$ cat src/rtl/spi_master.sv
// spi_master: mode-0 SPI master, MSB-first DATA_W-bit frames, SCLK = clk/2 or clk/4.
module spi_master #(
    parameter int DATA_W = 8
) (
    input  logic              clk,
    input  logic              rst,
    input  logic              start,
    input  logic              div_sel,
    input  logic [DATA_W-1:0] tx_data,
    input  logic              MISO,
    output logic              SCLK,
    output logic              MOSI,
    output logic              CS_n,
    output logic [DATA_W-1:0] rx_data,
    output logic              busy,
    output logic              done
);
    typedef enum logic [1:0] {IDLE, SETUP, SHIFT, DONE} state_t;
    localparam int TW = $clog2(2 * DATA_W);
    state_t state_q, state_d;
    logic cnt_q, cnt_d, div_q, div_d, sclk_q, sclk_d, mosi_q, mosi_d, cs_q, cs_d;
    logic [TW-1:0] tog_q, tog_d;
    logic [DATA_W-1:0] tx_q, tx_d, rxo_q, rxo_d;
    logic [DATA_W-2:0] rx_q, rx_d;
    logic tick;
    // Half-period elapsed: H-1 equals the latched divider select.
    assign tick = cnt_q == div_q;
    always_comb begin
        state_d = state_q;
        cnt_d = cnt_q;
        div_d = div_q;
        sclk_d = sclk_q;
        mosi_d = mosi_q;
        cs_d = cs_q;
        tog_d = tog_q;
        tx_d = tx_q;
        rx_d = rx_q;
        rxo_d = rxo_q;
        case (state_q)
            IDLE: begin
                cs_d = 1'b1;
                sclk_d = 1'b0;
                mosi_d = 1'b0;
                cnt_d = 1'b0;
                tog_d = '0;
                if (start) begin
                    state_d = SETUP;
                    tx_d = tx_data;
                    div_d = div_sel;
                    cs_d = 1'b0;
                    mosi_d = tx_data[DATA_W-1];
                end
            end
            SETUP: begin
                cnt_d = tick ? 1'b0 : cnt_q + 1'b1;
                state_d = tick ? SHIFT : SETUP;
            end
            SHIFT: begin
                cnt_d = tick ? 1'b0 : cnt_q + 1'b1;
                if (tick) begin
                    sclk_d = ~sclk_q;
                    tog_d = tog_q + 1'b1;
                    // Falling SCLK: sample MISO and present the next tx bit.
                    if (sclk_q) begin
                        rx_d = {rx_q[DATA_W-3:0], MISO};
                        if (tog_q == TW'(2 * DATA_W - 1)) begin
                            state_d = DONE;
                            cs_d = 1'b1;
                            rxo_d = {rx_q, MISO};
                        end else begin
                            tx_d = {tx_q[DATA_W-2:0], tx_q[DATA_W-1]};
                            mosi_d = tx_q[DATA_W-2];
                        end
                    end
                end
            end
            DONE: begin
                state_d = IDLE;
                mosi_d = 1'b0;
            end
            default: state_d = IDLE;
        endcase
    end
    always_ff @(posedge clk) begin
        if (rst) begin
            state_q <= IDLE;
            cnt_q <= 1'b0;
            div_q <= 1'b0;
            sclk_q <= 1'b0;
            mosi_q <= 1'b0;
            cs_q <= 1'b1;
            tog_q <= '0;
            tx_q <= '0;
            rx_q <= '0;
            rxo_q <= '0;
        end else begin
            state_q <= state_d;
            cnt_q <= cnt_d;
            div_q <= div_d;
            sclk_q <= sclk_d;
            mosi_q <= mosi_d;
            cs_q <= cs_d;
            tog_q <= tog_d;
            tx_q <= tx_d;
            rx_q <= rx_d;
            rxo_q <= rxo_d;
        end
    end
    assign SCLK = sclk_q;
    assign MOSI = mosi_q;
    assign CS_n = cs_q;
    assign rx_data = rxo_q;
    assign busy = state_q != IDLE;
    assign done = state_q == DONE;
endmodule

$ cat config.mk
export PLATFORM = ihp-sg13g2
export DESIGN_NAME = spi_master
export DESIGN_NICKNAME = d
export VERILOG_FILES = /design/src/rtl/spi_master.sv
export SDC_FILE = /design/constraint.sdc
export NUM_CORES = 1
export LEC_CHECK = 0
export BUFFER_PORTS_ARGS = -buffer_cell sg13g2_buf_2
export CAP_MARGIN = 20
export CELL_PAD_IN_SITES_DETAIL_PLACEMENT = 2
export CELL_PAD_IN_SITES_GLOBAL_PLACEMENT = 2
export CORE_MARGIN = 20
export CORE_UTILIZATION = 34
export DETAILED_ROUTE_END_ITERATION = 8
export PLACE_DENSITY_LB_ADDON = 0.1
export SLEW_MARGIN = 20
export SYNTH_ARGS = -nofsm -noshare
export SYNTH_HDL_FRONTEND = slang
export SYNTH_SLANG_ARGS = --single-unit
$ cat constraint.sdc
create_clock -name clk -period 1.2 [get_ports clk]
set_input_delay 0.06 -clock clk [delete_from_list [all_inputs] [get_ports clk]]
set_output_delay 0.06 -clock clk [all_outputs]
set_load 0.03 [all_outputs]
# ---- After elaboration in Yosys (flattened, before gate mapping)
# Cells that the tools add are included.
dict set report totals {
  wordCells 64
  mem_bits_ro 0
  out_inout_bits 13
  input_bits 13
  mem_count 0
  reg_bits 34
  mem_bits_rw 0
  latchBits 0
}
dict set report classes {
  n_lt_le_gt_ge 0
  n_eq_ne 10
  shift 0
  div_mod_pow 0
  mul 0
  n_addsub 2
  bitwise 1
  mux 27
  n_reduce_logical 14
}
# cell count
set op_table {}
lappend op_table {{two-way mux 8 bit} 4}
lappend op_table {{one-hot mux 8 bit (2 select lines)} 1}
lappend op_table {{AND reduction 4 bit} 4}
lappend op_table {{two-way mux 1 bit} 10}
lappend op_table {{two-way mux 2 bit} 5}
lappend op_table {{!= test 2 bit, second input constant} 5}
lappend op_table {{one-hot mux 2 bit (4 select lines)} 1}
lappend op_table {{one-hot mux 4 bit (2 select lines)} 1}
lappend op_table {{one-hot mux 1 bit (2 select lines)} 3}
lappend op_table {{nonzero test 2 bit} 3}
lappend op_table {{AND reduction 5 bit} 1}
lappend op_table {{adder 4 x 1 -> 4 bit, second input constant} 1}
lappend op_table {{== test 2 bit, second input constant} 2}
lappend op_table {{== test 4 bit, second input constant} 1}
lappend op_table {{two-way mux 4 bit} 1}
lappend op_table {{AND reduction 2 bit} 2}
lappend op_table {{one-hot mux 1 bit (3 select lines)} 1}
lappend op_table {{AND reduction 3 bit} 1}
lappend op_table {{nonzero test 3 bit} 1}
lappend op_table {{== test 2 x 1 -> 1 bit, second input constant} 1}
lappend op_table {{zero test 2 bit} 1}
lappend op_table {{OR reduction 2 bit} 1}
lappend op_table {{adder 1 bit, second input constant} 1}
lappend op_table {{== test 1 bit} 1}
lappend op_table {{NOT 1 bit} 1}

# ---- Longest topological paths before layout
# Gate-level depths: netlist (run 1).
dict set report depth {
  word_depth 5
  ltp_mapped 6
  ltp_nobuf 4
}

# ---- Worst setup path after synthesis (run 1)
# Ideal clock, no wire load.
dict set report synth_timing {
  path_type {register -> register}
  startpoint {register div_q}
  endpoint {register tx_q[2]}
  n_path_buf 2
  slack_ps 55
  t_required_ps 1066
  setup_ps 134
  path_stages_with_launch 7
  period_less_slack_ps 1145
  arrival_ps 1011
  path_cell_list {dfrbpq_1 > xnor2_1 > nand4_1 > buf_4 > a22oi_1 > buf_4 > a221oi_1}
}
dict set report synth_between {
  elab_chain_cells 3
}
# element line
set synth_rtl {}
lappend synth_rtl {{start: declaration} 21} ;# logic cnt_q, cnt_d, div_q, div_d, sclk_q, sclk_d, mosi_q, mosi_d, cs_q, cs_d;
lappend synth_rtl {{start signal: assignment} 99} ;# div_q <= div_d;
lappend synth_rtl {{== test 1 bit} 27} ;# assign tick = cnt_q == div_q;
lappend synth_rtl {{!= test 2 bit (no source line)} -}
lappend synth_rtl {{AND reduction 5 bit (no source line)} -}
lappend synth_rtl {{end signal: assignment} 104} ;# tx_q <= tx_d;
lappend synth_rtl {{end: declaration} 23} ;# logic [DATA_W-1:0] tx_q, tx_d, rxo_q, rxo_d;
# No other way between the ends.
# A chain may end at the register's enable or synchronous reset.

# ---- Final worst setup path (run 1)
dict set report layout_timing {
  startpoint {register state_q[1]}
  endpoint {register tx_q[2]}
}
dict set report layout_between {
  elab_chain_cells 3
  elab_cells_between_ends 9
  cone_classes {eq/ne: 5; mux: 1; reduce/logical: 3}
}
# element line
set layout_rtl {}
lappend layout_rtl {{start: declaration} 20} ;# state_t state_q, state_d;
lappend layout_rtl {{start signal: assignment} 97} ;# state_q <= state_d;
lappend layout_rtl {{== test 2 bit or zero test 2 bit (tied branches)} 39} ;# case (state_q)
lappend layout_rtl {{!= test 2 bit (no source line) or nonzero test 2 bit (tied branches)} -}
lappend layout_rtl {{AND reduction 5 bit (no source line)} -}
# Parallel ways exist; a longest one is shown, timed or not.

==> results of run 1 <==
## registers in the layout (all words and copies together) (netlist names)
| register | count |
|---|---|
| CS_n | 1 |
| MOSI | 1 |
| SCLK | 1 |
| cnt_q | 1 |
| div_q | 1 |
| rx_data | 8 |
| rx_q | 7 |
| state_q | 2 |
| tog_q | 4 |
| tx_q | 8 |
## layout make-up
class / count / area [µm²] / area share
flip-flops and latches: 34 / 1670 / 0.431
clock inverters: 6 / 32.7 / 0.00845
multi-input cells: 132 / 1270 / 0.329
inverters: 7 / 38.1 / 0.00986
clock buffers: 9 / 131 / 0.0338
repair buffers: 55 / 479 / 0.124
tie cells: 34 / 247 / 0.0638
## synthesized netlist by cell type
| master | n |
|---|---|
| o21ai_1 | 4 |
| nor3_1 | 2 |
| inv_1 | 7 |
| or4_1 | 1 |
| nor4_1 | 2 |
| nor3_2 | 1 |
| nand2_1 | 27 |
| nand2b_1 | 11 |
| or3_1 | 1 |
| nand4_1 | 2 |
| nand3_1 | 4 |
| or2_1 | 1 |
| a221oi_1 | 9 |
| buf_2 | 2 |
| dfrbpq_1 | 34 |
| and2_1 | 2 |
| buf_4 | 2 |
| buf_1 | 10 |
| a22oi_1 | 13 |
| nor2b_1 | 3 |
| a21o_1 | 3 |
| xor2_1 | 2 |
| nand3b_1 | 2 |
| nor2_1 | 17 |
| tiehi | 1 |
| xnor2_1 | 1 |
| mux2_2 | 1 |
| a21oi_1 | 22 |
| mux2_1 | 1 |
## worst max-delay path, delay by kind of cell (launching register included)
family                 cells  cell delay (ns)
buffers and inverters      1             0.20
flip-flops                 1             0.23
AO/OA/AOI/OAI              1             0.20
AND/OR/NAND/NOR            2             0.33
## report_power, final
part           switching, µW  internal, µW
Sequential              35.7          1620
Clock                    288           289
Combinational            197           134
Total                    520          2040
## worst paths after layout
| kind | from | endpoint | slack, ns | cells after the start |
|---|---|---|---|---|
| worst min-delay path | MISO | rx_data[0] | 0.02 | 3 |
| worst min register to register | rx_q[0] | rx_q[1] | 0.31 | 2 |
| worst max register to register | state_q[1] | tx_q[2] | 0.08 | 4 |
| worst max-delay path | state_q[1] | tx_q[2] | 0.08 | 4 |
## timing repair
item                                    in CTS  in global routing
endpoints found under the hold margin        1                  1
resized for setup                            0                  5
hold buffers                                 1                  1
endpoints found under the setup margin       0                 16
setup buffers                                0                  1
## logic make-up (layout without fill, tap and decap cells)
family,Yosys count,in the layout,share of synthesized area
DFF,34,34,0.538
xor gates and xnor gates,3,3,0.0141
buffers and inverters,21,77,0.0509
muxes,2,2,0.0123
other,1,34,0.00234
AOI/OAI and AO/OA,51,51,0.176
and+or+nand+nor,76,76,0.207
## metal layers
metal	global-route usage	part of all wire	up-vias
Metal1	-	-	825
Metal2	0.146	0.59	698
Metal4	0	0.0035	0
Metal3	0.0812	0.41	8
Metal5	0	0	-
## metrics by stage
step	setup WS, ns	area (µm²)	util	hold WS, ns
final	0.0776	3860	0.448	0.0203
after global routing	0.00633	3860	0.448	0.00476
after CTS	0.0395	3830	0.444	0.00209
after detailed placement	0.0567	3650	0.423	0.247
after global placement	0.0917	3650	0.423	0.235
after floorplan	0.0554	3340	-	0.166
==> results.yml, run 1 <==
outcome:
  status: "complete, no violations"
route:
  drc_errors: 0
  vias: 1531
  drt-metal2-wl_um: 4000
  initialDrtViolationCount: 76
  dr_wl_metal4_um: 24
  first_pass_iters: 4
  ant_nets: 0
  wl_metal3_um: 2790
  wl_per_cell_um: 24.6
  routed_wl_um: 6820
  vias_per_cell: 5.53
logic_synthesis:
  postSynthCellCount: 188
  syn_area_mm2: 0.00310
  yosysSeqAreaShare: 0.538
  yosys.area.top_type: "dfrbpq_1"
  synth_top_cell_area_share: 0.538
  synth_area_per_cell_um2: 16.5
  synth_area_leaders: "dfrbpq_1, a21oi_1, nand2_1, a22oi_1, a221oi_1"
  ys_types: 29
  ys_ff_latch: 34
  yosysWarnings: 1
clock_tree:
  clkSlewWorstSetupHoldPaths_ns: 0.04
  clockBufferDepth: 2
  h-tree-depth: 3
  cts.sinks: 34
  clkLatencyLatePin_ns: 0.23
  cts_tree: "done"
  clock-root-buffer: "buf_4"
  cts-buffers-inserted: 9
flow_run:
  max-cap-violations: 0
cells_and_area:
  nNetsFinal: 286
  area_growth_pct: 24.7
  final_cell_mix: "dfrbpq_1, tiehi, buf_2"
  stdcell_count: 277
  drive_above_1_share: 0.155
  n_fill_cell: 599
  n_antenna_cell: 0
floorplanning:
  ios: 26
  die_x_um: 135
  core_mm2: 0.00862
  num_rows: 24
  initial_core_util: 0.359
  nWellTaps: 0
  die_area_mm2: 0.0184
  dieHeight_um: 135
critical_path:
  slowest_stage: "dfrbpq_1"
  path_cells: "nor2b_1 > nand4_1 > buf_1 > a221oi_1"
  required_ns: 1.27
  worst_setup_path_start_kind: "flop"
  cp.arrival_ns: 1.19
  cpPeakStageDelay_ns: 0.23
  setup.worst_path.class: "reg2reg"
  crit_fanout: 8
  cp-end-kind: "flop"
sta:
  rsz0062_at_grt: "false"
  hold_viol: 0
  worstMarginPinSlew_ns: 0.308
  setup_viol: 0
  maxSlewHeadroom: 0.877
  period_share: 0.935
  final.min_clock_period_ns: 1.12
  drv_fanout: 0
  worst_clock_skew_ns: 0.00691
  fmax_mhz: 891
  tns_ns: 0
  drv_slew: 0
place:
  portBuffers: 25
  dp_hpwl_um: 5350
  gp_congestion: 0.490
  placedCellCount: 259
power_and_ir_drop:
  power_density_mw_per_mm2: 663
  leakage_uw: 0.301
  finalPower_uw: 2560
  vdd_drop_max_mv: 5.29
global_routing:
  overflow: 0
  grt_pass1_vias: 1677
  grt_pass1_wl_um: 10700
  grt_max_degree: 9
  grt_usage: 0.0547
  antenna_found_initial: 0
worst_hold_path:
  min_path_type: "in2reg"
No activity file was read; power rests on OpenSTA's default activity.
==> inputs of run 2 (changes only) <==
--- a/config.mk
+++ b/config.mk
@@ -14,4 +14,5 @@
 export DETAILED_ROUTE_END_ITERATION = 8
 export PLACE_DENSITY_LB_ADDON = 0.1
+export RECOVER_POWER = 50
 export SLEW_MARGIN = 20
 export SYNTH_ARGS = -nofsm -noshare
==> constraint.sdc (replaced) <==
create_clock -name clk -period 1.2 [get_ports clk]
set_input_delay 0.06 -clock clk [delete_from_list [all_inputs] [get_ports clk]]
set_output_delay 0.06 -clock clk [all_outputs]
set_load 0.01 [all_outputs]
==> results.yml, run 2 (synthesized netlist as in run 1, its figures left out) <==
floorplanning:
  initial_core_util: 0.359
  num_rows: 24
  nWellTaps: 0
  dieHeight_um: 135
  die_x_um: 135
  core_mm2: 0.00862
  die_area_mm2: 0.0184
  ios: 26
cells_and_area:
  nNetsFinal: 286
  final_common_cell: "buf_1"
  area_growth_pct: 23.9
  n_antenna_cell: 0
  final_cell_mix: "buf_1, dfrbpq_1, tiehi"
  drive_above_1_share: 0.105
place:
  dp_hpwl_um: 5350
  portBuffers: 25
  gp_congestion: 0.490
critical_path:
  required_ns: 1.27
  worst_setup_path_start_kind: "flop"
  setup.worst_path.class: "reg2reg"
  path_cells: "nor2b_1 > nand4_1 > buf_1 > a221oi_1"
  reg2regPathDepth: 4
  slowest_stage: "dfrbpq_1"
  crit_fanout: 8
  cp.arrival_ns: 1.20
  path_delay_family: "simple AND/OR/NAND/NOR gates"
  crit_cells: 4
  cpPeakStageDelay_ns: 0.23
  cp-end-kind: "flop"
  crit_buf_inv: 1
power_and_ir_drop:
  vdd_drop_max_mv: 5.06
  leakage_uw: 0.302
  power_density_mw_per_mm2: 662
flow_run:
  max-cap-violations: 0
sta:
  drv_fanout: 0
  final.min_clock_period_ns: 1.13
  drv_slew: 0
  period_share: 0.938
  rsz0062_at_grt: "false"
  worst_clock_skew_ns: 0.00691
  hold_ws_ns: 0.0200
  tns_ns: 0
  hold_viol: 0
  worstMarginPinSlew_ns: 0.310
  fmax_mhz: 888
  maxSlewHeadroom: 0.876
  setup_viol: 0
route:
  first_pass_iters: 4
  routed_wl_um: 6810
  drc_errors: 0
  wl_per_cell_um: 24.6
  dr_wl_metal4_um: 109
  initialDrtViolationCount: 77
  drt-metal2-wl_um: 3920
  vias_per_cell: 5.53
  vias: 1532
  ant_nets: 0
  wl_metal3_um: 2780
outcome:
  status: "complete, no violations"
global_routing:
  grt_pass1_vias: 1677
  grt_usage: 0.0547
  grt_max_degree: 9
  grt_pass1_wl_um: 10700
  antenna_found_initial: 0
  overflow: 0
clock_tree:
  clock-root-buffer: "buf_4"
  cts.sinks: 34
  clockBufferDepth: 2
  h-tree-depth: 3
  cts-buffers-inserted: 9
  clkLatencyLatePin_ns: 0.23
  cts_tree: "done"
  clkSlewWorstSetupHoldPaths_ns: 0.04
worst_hold_path:
  min_path_type: "in2reg"
  hold_depth: 3
## run 2: cell count changes in the layout (fill, tap and decap cells not counted)
cell   delta
buf_1    +14
buf_2    -14
## run 2: area by class of cell
type                       count  area, µm²
clock inverter                 6       32.7
tie                           34        247
fill                         601       4780
timing repair buffer          55        454
multi-input combinational    132       1270
clock buffer                   9        131
sequential                    34       1670
inverter                       7       38.1
## run 2: timing repair
item	CTS	global route
hold buffers	1	1
endpoints found under the hold margin	1	1
setup buffers	0	1
gates resized for setup	0	5
endpoints found under the setup margin	0	16
## run 2: stage by stage
stage | total power [µW] | cells | area [µm²] | worst slack, ns | util
2_1_floorplan | 1860 | 221 | 3340 | 0.0554 | -
3_3_place_gp | 1960 | 259 | 3650 | 0.0917 | 0.423
3_5_place_dp | 1980 | 259 | 3650 | 0.0567 | 0.423
4_1_cts | 2570 | 275 | 3830 | 0.0395 | 0.444
5_1_grt | 2660 | 277 | 3840 | 0.00633 | 0.445
6_report | 2540 | 277 | 3840 | 0.0744 | 0.445
## run 2: report_power, final
group	switching, µW	internal [µW]	total, µW
combinational	182	129	311
clock	288	289	578
sequential	35.6	1620	1650
total	505	2040	2540
## run 2: final timing paths
path	to	from	slack (ns)
max reg2reg	tx_q[2]	state_q[1]	0.07
min reg2reg	rx_q[1]	rx_q[0]	0.31
min	rx_data[0]	MISO	0.02
max	tx_q[2]	state_q[1]	0.07
## run 2: worst min-delay path: stages
cell and delay [ns]:
buf_2 0.06, nand2_1 0.03, a21oi_1 0.05
## run 2: layer usage
layer   vias up  share of wire  global-route usage
Metal1      825              -                   -
Metal4        0          0.016                   0
Metal2      694           0.58               0.146
Metal5        -              0                   0
Metal3       13           0.41              0.0812
==> inputs of run 3 (changes only) <==
- ABC_AREA: not set -> 1
- CORE_UTILIZATION: 34 -> 33
==> results.yml, run 3 <==
clock_tree:
  clkSlewWorstSetupHoldPaths_ns: 0.04
  clock-root-buffer: "buf_4"
  cts.sinks: 34
  cts-buffers-inserted: 9
  cts_tree: "done"
  clockBufferDepth: 2
  clkLatencyLatePin_ns: 0.23
  h-tree-depth: 3
route:
  ant_nets: 0
  initialDrtViolationCount: 75
  drc_errors: 0
  vias_per_cell: 5.02
  vias: 1460
  routed_wl_um: 6380
  first_pass_iters: 4
  wl_per_cell_um: 21.9
flow_run:
  max-cap-violations: 0
cells_and_area:
  area_growth_pct: 22.7
  design_area_mm2: 0.00388
  drive_above_1_share: 0.179
  n_antenna_cell: 0
  n_fill_cell: 656
  regArea_mm2: 0.00167
  nNetsFinal: 300
  final_cell_mix: "dfrbpq_1, tiehi, nor2_1"
  multi_input_area_mm2: 0.00129
floorplanning:
  initial_core_util: 0.343
  nWellTaps: 0
  core_mm2: 0.00921
  num_rows: 25
  die_x_um: 138
  die_area_mm2: 0.0190
  dieHeight_um: 138
  ios: 26
power_and_ir_drop:
  leakage_uw: 0.335
  internal_power_uw: 2210
  power_density_mw_per_mm2: 744
  p_sw_uw: 676
  switching_share: 0.234
  seqPwrFrac: 0.613
  vdd_drop_max_mv: 4.89
  pwr-share-clk: 0.203
  pwr-share-comb: 0.183
global_routing:
  antenna_found_initial: 0
  grt_pass1_wl_um: 10300
  overflow: 0
  grt_pass1_vias: 1637
  grt_max_degree: 9
  grt_usage: 0.0493
logic_synthesis:
  synth_area_leaders: "dfrbpq_1, nor2_1, a21oi_1, nand2_1, a21oi_2"
  yosysMostFrequentCell: "dfrbpq_1"
  synth_top_cell_area_share: 0.527
  yosysWarnings: 1
  yosysSeqAreaShare: 0.527
  yosys.area.top_type: "dfrbpq_1"
  ys_ff_latch: 34
  syn_area_mm2: 0.00316
  synthTopCellsByCount: "dfrbpq_1, nor2_1, nand2_1"
  ys.flop_type: "dfrbpq_1"
  synth_area_per_cell_um2: 15.4
  postSynthCellCount: 205
  ys_types: 25
sta:
  tns_ns: 0
  worstMarginPinSlew_ns: 0.259
  setup_viol: 0
  worst_clock_skew_ns: 0.00527
  final.min_clock_period_ns: 1.09
  fmax_mhz: 921
  hold_viol: 0
  maxSlewHeadroom: 0.897
  drv_fanout: 0
  rsz0062_at_grt: "false"
  drv_slew: 0
  period_share: 0.905
place:
  portBuffers: 25
  dp_hpwl_um: 4870
  placed_area_mm2: 0.00370
  gp_congestion: 0.477
outcome:
  status: "complete, no violations"
critical_path:
  crit_fanout: 8
  required_ns: 1.31
  setup.worst_path.class: "reg2reg"
  rrSetupSlack_ns: 0.11
  cp.arrival_ns: 1.19
  cp-end-kind: "flop"
  worst_setup_path_start_kind: "flop"
worst_hold_path:
  min_path_type: "in2reg"
run 3: cell types whose count changed after synthesis, moves of 9 or more:
cell and change:
a21oi_2 +9, a221oi_1 -9, a22oi_1 -11, inv_1 +9
nand2_2 +11, nand2b_1 -10, nand3_1 +9, nor2_1 +13
run 3: logic make-up (layout without fill, tap and decap cells):
group	after synthesis	after routing	share of synthesized area
other	1	34	0.00229
AND/OR/NAND/NOR	97	97	0.257
buffers and inverters	27	80	0.0637
XOR/XNOR	1	1	0.00459
flip-flops	34	34	0.527
AO/OA/AOI/OAI	45	45	0.146
run 3: metrics by stage:
stage               setup WS, ns  power [µW]  hold WS (ns)  utilization  cells
CTS                       0.0643        2930        0.0100        0.422    290
floorplan                  0.224        2120         0.121            -    238
global route             0.00533        3060        0.0547        0.421    291
detailed placement        0.0809        2330         0.233        0.402    274
finish                     0.115        2890        0.0555        0.421    291
global placement          0.0873        2320         0.236        0.402    274
run 3: layer usage:
metal	track usage	routed length, µm	part of all wire	vias to the layer above
Metal5	0	0	0	-
Metal4	0	0	0	0
Metal3	0.0673	2460	0.39	2
Metal2	0.139	3920	0.61	628
Metal1	-	-	-	830
run 3: power groups by stage:
| stage | logic, µW | registers [µW] | clock network (µW) |
|---|---|---|---|
| after global routing | 611 | 1780 | 664 |
| after global placement | 532 | 1790 | 0 |
| after floorplan | 337 | 1780 | 0 |
| after detailed placement | 539 | 1790 | 0 |
| after CTS | 544 | 1770 | 616 |
| final | 529 | 1770 | 587 |
run 3: worst max-delay path, cell delays in order, from the launching register on:
cell,delay [ns]
dfrbpq_1,0.20
nand2_2,0.07
nor2b_1,0.11
nand2_2,0.09
nor2_2,0.09
buf_1,0.13
inv_2,0.10
nand3_1,0.06
nand2_1,0.06
nor2_1,0.06
run 3: cell type report:
type	instances	share of cell area
multi-input combinational	143	0.333
inverter	20	0.0327
timing repair buffer	45	0.0996
tie	34	0.0636
clock buffer	9	0.0337
sequential	34	0.429
clock inverter	6	0.00842
run 3: what timing repair did:
item / CTS / global route
resized for setup: 0 / 3
hold buffers: 1 / 1
endpoints found under the hold margin: 3 / 1
setup buffers: 0 / 0
setup endpoints to repair: 0 / 7
run 3: worst paths after layout:
path             from       to  cells after the start
max          tog_q[1]  tx_q[3]                      9
min           div_sel    div_q                      3
max reg2reg  tog_q[1]  tx_q[3]                      9
min reg2reg      MOSI     MOSI                      2
